===== src/rtl/vga_fb_arbiter.sv =====
// Arbitrates a single-port framebuffer RAM between VGA scan-out reads and
// FIFO-buffered host pixel writes, which drain only during blanking.
module vga_fb_arbiter #(
  parameter int HVID       = 640,
  parameter int VVID       = 480,
  parameter int ADDR_W     = 19,
  parameter int DATA_W     = 8,
  parameter int FIFO_DEPTH = 16
) (
  input  logic                          clk_25,
  input  logic                          rst_n,
  input  logic [9:0]                    pixel_x,
  input  logic [9:0]                    pixel_y,
  input  logic                          wr_valid,
  output logic                          wr_ready,
  input  logic [ADDR_W-1:0]             wr_addr,
  input  logic [DATA_W-1:0]             wr_data,
  output logic                          mem_en,
  output logic                          mem_we,
  output logic [ADDR_W-1:0]             mem_addr,
  output logic [DATA_W-1:0]             mem_wdata,
  input  logic [DATA_W-1:0]             mem_rdata,
  output logic                          pix_valid,
  output logic [DATA_W-1:0]             pix_data,
  output logic [$clog2(FIFO_DEPTH):0]   fifo_level
);

  localparam int PTR_W = $clog2(FIFO_DEPTH);
  localparam int LVL_W = PTR_W + 1;
  localparam logic [9:0]       HVID_C  = 10'(HVID);
  localparam logic [9:0]       VVID_C  = 10'(VVID);
  localparam logic [LVL_W-1:0] DEPTH_C = LVL_W'(FIFO_DEPTH);

  typedef enum logic [1:0] {BLANK_IDLE, BLANK_WRITE, SCAN} state_t;

  state_t state_reg, state_next;

  logic                     run_reg;
  logic [PTR_W-1:0]         wr_ptr_reg, rd_ptr_reg;
  logic [LVL_W-1:0]         level_reg;
  logic [ADDR_W+DATA_W-1:0] fifo_mem [FIFO_DEPTH];

  logic [ADDR_W-1:0] addr_hold_reg, rd_addr, head_addr;
  logic [DATA_W-1:0] wdata_hold_reg, head_data;

  logic active, fifo_empty, push, pop, do_read;
  logic active_d_reg, pix_valid_reg;
  logic [DATA_W-1:0] pix_data_reg;

  assign active     = (pixel_x < HVID_C) && (pixel_y < VVID_C);
  assign fifo_empty = (level_reg == '0);
  // Linear address computed modulo 2^ADDR_W, so wrap/truncation is implicit.
  assign rd_addr    = ADDR_W'(pixel_y) * ADDR_W'(HVID) + ADDR_W'(pixel_x);
  assign {head_addr, head_data} = fifo_mem[rd_ptr_reg];

  // run_reg stays low through reset and one clock beyond, blocking all RAM traffic.
  always_comb begin
    state_next = state_reg;
    if (!run_reg) begin
      state_next = BLANK_IDLE;
    end else begin
      case (state_reg)
        SCAN:        if (!active) state_next = fifo_empty ? BLANK_IDLE : BLANK_WRITE;
        BLANK_IDLE:  if (active) state_next = SCAN;
                     else if (!fifo_empty) state_next = BLANK_WRITE;
        BLANK_WRITE: if (active) state_next = SCAN;
                     else if (fifo_empty) state_next = BLANK_IDLE;
        default:     state_next = BLANK_IDLE;
      endcase
    end
  end

  // The RAM operation follows the state being entered this cycle, so an
  // interrupted drain yields to the display read with no lost cycle.
  assign do_read   = (state_next == SCAN);
  assign pop       = (state_next == BLANK_WRITE);
  assign wr_ready  = run_reg && (level_reg < DEPTH_C);
  assign push      = wr_valid && wr_ready;

  assign mem_en    = do_read || pop;
  assign mem_we    = pop;
  assign mem_addr  = do_read ? rd_addr : (pop ? head_addr : addr_hold_reg);
  assign mem_wdata = pop ? head_data : wdata_hold_reg;

  assign fifo_level = level_reg;
  assign pix_valid  = pix_valid_reg;
  assign pix_data   = pix_data_reg;

  always_ff @(posedge clk_25) begin
    if (push) begin
      fifo_mem[wr_ptr_reg] <= {wr_addr, wr_data};
    end
  end

  always_ff @(posedge clk_25 or negedge rst_n) begin
    if (!rst_n) begin
      state_reg      <= BLANK_IDLE;
      run_reg        <= 1'b0;
      wr_ptr_reg     <= '0;
      rd_ptr_reg     <= '0;
      level_reg      <= '0;
      addr_hold_reg  <= '0;
      wdata_hold_reg <= '0;
      active_d_reg   <= 1'b0;
      pix_valid_reg  <= 1'b0;
      pix_data_reg   <= '0;
    end else begin
      state_reg <= state_next;
      run_reg   <= 1'b1;
      if (push) wr_ptr_reg <= wr_ptr_reg + 1'b1;
      if (pop)  rd_ptr_reg <= rd_ptr_reg + 1'b1;
      case ({push, pop})
        2'b10:   level_reg <= level_reg + 1'b1;
        2'b01:   level_reg <= level_reg - 1'b1;
        default: level_reg <= level_reg;
      endcase
      if (mem_en) addr_hold_reg <= mem_addr;
      if (pop)    wdata_hold_reg <= head_data;
      // Two-stage pixel pipe: RAM read latency plus the output register.
      active_d_reg  <= do_read;
      pix_valid_reg <= active_d_reg;
      pix_data_reg  <= active_d_reg ? mem_rdata : '0;
    end
  end

endmodule

===== config.mk =====
export PLATFORM = ihp-sg13g2
export DESIGN_NAME = vga_fb_arbiter
export DESIGN_NICKNAME = d
export VERILOG_FILES = /design/src/rtl/vga_fb_arbiter.sv
export SDC_FILE = /design/constraint.sdc
export NUM_CORES = 1
export LEC_CHECK = 0
export BUFFER_PORTS_ARGS = -buffer_cell sg13g2_buf_2
export CAP_MARGIN = 20
export CELL_PAD_IN_SITES_DETAIL_PLACEMENT = 1
export CELL_PAD_IN_SITES_GLOBAL_PLACEMENT = 1
export CORE_ASPECT_RATIO = 0.9
export CORE_UTILIZATION = 48
export DETAILED_ROUTE_END_ITERATION = 7
export GPL_TIMING_DRIVEN = 0
export PLACE_DENSITY = 0.83
export SLEW_MARGIN = 30
export SYNTH_ARGS = -nofsm -noshare
export SYNTH_HDL_FRONTEND = slang
export SYNTH_SLANG_ARGS = --single-unit

===== constraint.sdc =====
create_clock -name clk_25 -period 2.8 [get_ports clk_25]
set_clock_uncertainty 0.15 [all_clocks]
set_input_delay 0.84 -clock clk_25 [delete_from_list [all_inputs] [get_ports clk_25]]
set_output_delay 0.84 -clock clk_25 [all_outputs]
set_load 0.005 [all_outputs]

==> flow_summary.ini, run 1 <==
[status]
outcome = complete, but fails checks
violations = fanout limit, setup timing

[grt]
grtUsagemetal2_pct = 30.0
gr-total-overflow = 0
grt_pass1_vias = 16500
use_metal4_pct = 0.235
metal3_usage_pct = 17.8
grt-busiest-layer = Metal2
grt_usage_pct = 11.7
grt_pass1_wl_um = 143000
antenna_found_initial = 0
grt_max_degree = 17

[yosys]
yosysTopAreaCell = dfrbpq_1
yosys.area.top_type_share_pct = 56.5
ys_seq_area_share_pct = 56.5
synth-main-ff-cell = dfrbpq_1
syn-cell-area_um2 = 42000
synthTopCellsByArea = dfrbpq_1 (56%), mux2_1 (19%), mux4_1 (12%)
ys_warn_count = 1
avgSynthCellArea_um2 = 27.5
synth_seq_cells = 484
ys_types = 40
syn_inst = 1526

[setup_path]
cp.arrival_ps = 2500
path_class = input port to output pin
cp_cell_sequence = buf_16 > o21ai_1 > buf_1 > nand2_2 > o21ai_1 > inv_1 > buf_8 > buf_16 > nor2_2 > buf_16 > buf_16 > buf_16 > inv_8 > o21ai_1 > a21oi_2 > buf_2
worst_path_largest_cell_delay_ps = 180
cp_max_fo = 7
cpMaxStageDelayCell = o21ai_1
rr_startpoint = run_reg$_DFF_PN0_
end_kind = output pin
crit_top_cell = buf_16
crit_required_ps = 1810
start_kind = input port
cp-startpoint = pixel_x[7]

[clock_network]
root_buffer = buf_16
clk_pin_slew_worst_paths_ps = 30
cts_buffers = 78
postCtsHoldBufs = 0
worstSkewPairLatency_ps = 330
clock_sinks = 484
cts_tree = built
htreeDepth = 4
cts_buffer_depth = 3

[detailed_routing]
vias_per_cell = 6.45
ant_nets = 0
dr_total_vias = 15300
wl_metal3_um = 42300
first_pass_iters = 4
drc = 0
routed_wl_um = 99700
post_drt_wl_per_cell_um = 41.9
initialDrtViolationCount = 1027
drt-metal2-wl_um = 54200
wl_metal4_um = 3140

[cells_and_area]
area_growth_pct = 25.9
mostFrequentLayoutCells = dfrbpq_1 (484), mux2_1 (443), tiehi (433)
finalNetCount = 2435
fin_area_um2 = 52900
largest_reg_flops = 432
layout-drive-gt1-share_pct = 15.9
final_common_cell = dfrbpq_1
antenna_cells = 0

[die]
taps = 0
die_area_um2 = 109000
core-area_um2 = 86000
die_x_um = 347
io_pins = 102
rows = 73
die_y_um = 316
initial_core_util_pct = 48.9

[pwr]
p_per_area_nw_per_um2 = 396
p_leak_nw = 2270
totalPowerFinal_w = 0.0209
ir_drop_mv = 4.66

[sta]
hold_violations = 0
fmax_mhz = 286
slew_headroom_pct = 79.4
fin_crit_ps = 3490
drv_fanout = 1
tns_ps = -16590
drv_slew = 0
hold_ws_ps = 67.4
fin_crit_sh_pct = 125
fin_ws_ps = -692
setup-violations-final = 44
rsz0062_at_grt = yes
worstMarginPinSlew_ps = 517

[worst_hold_path]
hp-class = flip-flop to flip-flop
hold_path.startpoint = active_d_reg$_DFF_PN0_

[placement]
dp_hpwl_um = 68000
post_dp_cell_area_um2 = 46700
gp_congestion = 0.495
port_buffers = 63

[run]
cap_violations = 0
==> worst max-delay path, delay by kind of cell <==
family | cells | cell delay [ps]
buffers and inverters | 10 | 880
AOI/OAI and AO/OA | 4 | 570
and+or+nand+nor | 2 | 210
==> kinds of logic (layout without fill, tap and decap cells) <==
kind of cell	after synthesis	in the layout	share of synthesized area [%]
muxes	577	577	31.3
DFF	484	484	56.5
AOI/OAI and AO/OA	86	86	2.17
buffers and inverters	195	616	5.87
and+or+nand+nor	155	155	3.24
xor gates and xnor gates	28	28	0.968
other	1	433	0.0173
==> layout make-up <==
type | count | area [um2]
flip-flops and latches | 484 | 23700
clock inverters | 1 | 10.9
plain buffers | 175 | 2460
fillers | 4686 | 33100
repair buffers | 344 | 3880
multi-input cells | 846 | 15900
tie cells | 433 | 3140
clock buffers | 81 | 3670
inverters | 15 | 103
==> path summary, 6_finish.rpt <==
path	slack (ps)	to	depth (start not counted)
min	70	pix_valid$_DFF_PN0_	0
min reg2reg	70	pix_valid$_DFF_PN0_	0
max in group asynchronous	160	addr_hold_reg[18]$_DFFE_PN0P_	6
min in group asynchronous	770	wdata_hold_reg[1]$_DFF_PN0_	2
max	-690	mem_addr[14]	16
max reg2reg	130	fifo_mem[11][20]$_DFFE_PP_	12
==> per-stage QoR <==
stage,instances,util (%),worst slack (ps)
3_3_place_gp,2021,53.2,-582
5_1_grt,2379,61.5,-744
6_report,2379,61.5,-692
3_5_place_dp,2158,54.4,-1590
4_1_cts,2378,61.1,-426
2_1_floorplan,1958,-,-18.6
==> cells in the mapped netlist (3+ instances only) <==
cell and number:
buf_16 7, a221oi_1 13, buf_1 80, or3_1 4, and4_1 4, xor2_1 9
nand3_1 10, nor3_1 6, buf_8 31, mux2_1 443, inv_1 11, or2_1 8
nor3_2 3, nand2b_1 6, nor2_1 26, nor4_1 3, xnor2_1 19, mux4_1 134
nand4_1 5, and2_1 13, dfrbpq_1 484, o21ai_1 36, nand2_1 55, buf_2 29
buf_4 33, a22oi_1 18, a21o_1 6, a21oi_1 12, inv_2 3
==> per-layer routing <==
layer	share of wire [%]	up-vias
Metal1	-	7398
Metal2	54	7557
Metal3	42	376
Metal4	3.1	2
Metal5	0.0060	-
==> report_power, final <==
group | internal (W) | switching (W) | total, W
Combinational | 0.00280 | 0.00174 | 0.00453
Sequential | 0.00993 | 0.000134 | 0.0101
Clock | 0.00420 | 0.00214 | 0.00635
==> what timing repair did <==
action	in CTS	in global routing
endpoints found under the hold margin	0	0
resized for setup	162	74
setup buffers	161	54
setup endpoints to repair	72	183
pin swaps	49	32
Power figures use the tool's default switching activity.
==> inputs of run 2 (changes only) <==
--- a/config.mk
+++ b/config.mk
@@ -5,15 +5,17 @@
 export SDC_FILE = /design/constraint.sdc
 export NUM_CORES = 1
 export LEC_CHECK = 0
+export ABC_AREA = 1
 export BUFFER_PORTS_ARGS = -buffer_cell sg13g2_buf_2
 export CAP_MARGIN = 20
 export CELL_PAD_IN_SITES_DETAIL_PLACEMENT = 1
 export CELL_PAD_IN_SITES_GLOBAL_PLACEMENT = 1
 export CORE_ASPECT_RATIO = 0.9
-export CORE_UTILIZATION = 48
+export CORE_UTILIZATION = 45
+export CTS_BUF_LIST = sg13g2_buf_8
 export DETAILED_ROUTE_END_ITERATION = 7
 export GPL_TIMING_DRIVEN = 0
-export PLACE_DENSITY = 0.83
+export PLACE_DENSITY = 0.84
 export SLEW_MARGIN = 30
 export SYNTH_ARGS = -nofsm -noshare
 export SYNTH_HDL_FRONTEND = slang
==> run 2 against run 1 <==
Against the previous run: the flow still finishes with violations (fanout limit, setup timing); via count grew 64%; routed wire length grew 71%; clock power shrank 34%; fmax grew 0.57%; synthesized area shrank 1.5%; synthesized cell count grew 66%; count of clock-buffer cells in the layout is the same; critical endpoint is now mem_addr[17]; largest power group unchanged; highest routed layer unchanged.
==> flow_summary.ini, run 2 <==
[status]
outcome = complete, but fails checks
violations = fanout limit, setup timing

[sta]
fin_ws_ps = -672
fin_crit_sh_pct = 124
slew_headroom_pct = 81.0
setup-violations-final = 31
drv_fanout = 1
fin_crit_ps = 3470
drv_slew = 0
hold_violations = 0
fmax_mhz = 288
hold_ws_ps = 72.4
worstMarginPinSlew_ps = 475
rsz0062_at_grt = yes

[setup_path]
worst_path_largest_cell_delay_ps = 160
crit_required_ps = 1810
crit_top_cell = nand2_2
cp_max_fo = 4
cp_cell_sequence = buf_16 > buf_1 > nor2_2 > o21ai_1 > nand2_2 > nand2_2 > nand2_2 > nand2_2 > nand2_1 > nand2_2 > nand3_1 > nand2_1 > nand2_2 > nand2_1 > nand2_2 > nand3_1 > nand3_1 > nand2_2 > buf_2
reg2reg_slack_ps = -20
cp.arrival_ps = 2480
end_kind = output pin
start_kind = input port
cpMaxStageDelayCell = o21ai_1
worst_path_dominant_cell_family = simple AND/OR/NAND/NOR gates
path_class = input port to output pin
worst-path-buf-inv = 3

[clock_network]
postCtsHoldBufs = 0
htreeDepth = 4
root_buffer = buf_8
cts_buffers = 78
clk_pin_slew_worst_paths_ps = 40
cts_buffer_depth = 3
cts_tree = built
worstSkewPairLatency_ps = 380
clock_sinks = 484

[yosys]
yosysTopAreaCell = dfrbpq_1
synth_most_common_cell = nand2_1
synthTopCellsByCount = nand2_1 (566), dfrbpq_1 (484), o21ai_1 (471)
syn-cell-area_um2 = 41400
synthTopCellsByArea = dfrbpq_1 (57%), o21ai_1 (10%), nand2_1 (9.9%)
yosys.area.top_type_share_pct = 57.3
synth-main-ff-cell = dfrbpq_1
ys_warn_count = 1
syn_inst = 2540
ys_types = 33
ys_seq_area_share_pct = 57.3
synth_seq_cells = 484
avgSynthCellArea_um2 = 16.3

[detailed_routing]
first_pass_iters = 5
post_drt_wl_per_cell_um = 47.6
ant_nets = 0
drc = 0
initialDrtViolationCount = 2981
vias_per_cell = 7.02
dr_total_vias = 25200
routed_wl_um = 171000

[pwr]
p_leak_nw = 2250
p_per_area_nw_per_um2 = 533
ir_drop_mv = 16.9
totalPowerFinal_w = 0.0284

[grt]
grt_max_degree = 17
gr-total-overflow = 0
grt_pass1_vias = 24200
grt_usage_pct = 18.7
grt_pass1_wl_um = 229000
antenna_found_initial = 0

[cells_and_area]
final_common_cell = nand2_1
area_growth_pct = 28.8
finalNetCount = 3641
mostFrequentLayoutCells = nand2_1 (549), dfrbpq_1 (481), o21ai_1 (471)
utilization_pct = 58.9
final_cells = 3585
layout-drive-gt1-share_pct = 13.6
largest_reg_flops = 432
antenna_cells = 0

[placement]
placedCellCount = 3283
port_buffers = 95
gp_congestion = 0.497
dp_hpwl_um = 113000
post-place-ws_ps = -1240

[die]
die_y_um = 323
taps = 0
io_pins = 102
die_x_um = 355
initial_core_util_pct = 45.7
core-area_um2 = 90500
rows = 75
die_area_um2 = 114000

[run]
cap_violations = 0

[worst_hold_path]
hp-class = flip-flop to flip-flop
run 2: cells by family (layout without fill, tap and decap cells):
| logic type | count (synthesis) | after routing | share of synthesized area [%] |
|---|---|---|---|
| DFF | 484 | 484 | 57.3 |
| xor gates and xnor gates | 27 | 27 | 0.947 |
| AOI/OAI and AO/OA | 662 | 662 | 15.1 |
| other | 1 | 433 | 0.0175 |
| buffers and inverters | 293 | 906 | 5.36 |
| muxes | 6 | 6 | 0.263 |
| and+or+nand+nor | 1067 | 1067 | 21.0 |
run 2: worst paths after layout:
path / startpoint / end / cells past startpoint
setup / recovery: pixel_y[1] / mem_addr[17] / 19
hold / removal: active_d_reg$_DFF_PN0_ / pix_valid$_DFF_PN0_ / 0
setup reg to reg: rd_ptr_reg[3]$_DFFE_PN0P_ / addr_hold_reg[11]$_DFFE_PN0P_ / 22
hold reg to reg: active_d_reg$_DFF_PN0_ / pix_valid$_DFF_PN0_ / 0
max in group asynchronous: rst_n / state_reg[0]$_DFF_PN0_ / 7
min in group asynchronous: rst_n / wdata_hold_reg[2]$_DFF_PN0_ / 2
run 2: per-layer routing:
layer	track usage, %	wire, um	vias up
Metal5	0.437	2900	-
Metal4	5.96	26400	214
Metal3	28.2	70000	2377
Metal2	42.1	71200	12000
Metal1	-	-	10600
run 2: layout make-up:
cell class	count	area, um2
buffer	213	2270
multi-input combinational	1762	15700
sequential	484	23700
fill	6054	37200
clock buffer	81	1910
timing repair buffer	540	6130
inverter	71	454
tie	433	3140
clock inverter	1	10.9
run 2: power breakdown:
group / internal [W] / total, W / switching, W
clock: 0.00214 / 0.00416 / 0.00202
combinational: 0.00387 / 0.0100 / 0.00617
sequential: 0.0131 / 0.0142 / 0.00110
run 2: timing repair:
| action | in CTS | in global routing |
|---|---|---|
| endpoints found under the hold margin | 0 | 0 |
| resized for setup | 371 | 91 |
| setup endpoints to repair | 41 | 38 |
| setup buffers | 270 | 77 |
| cloned | 0 | 0 |
| pin swaps | 72 | 42 |
run 2: metrics by stage:
stage	TNS, ps	cell area (um2)
floorplan	-556	44500
CTS	-7610	52900
detailed placement	-32910	47000
global route	-12640	53300
finish	-10090	53300
global placement	-22180	45400
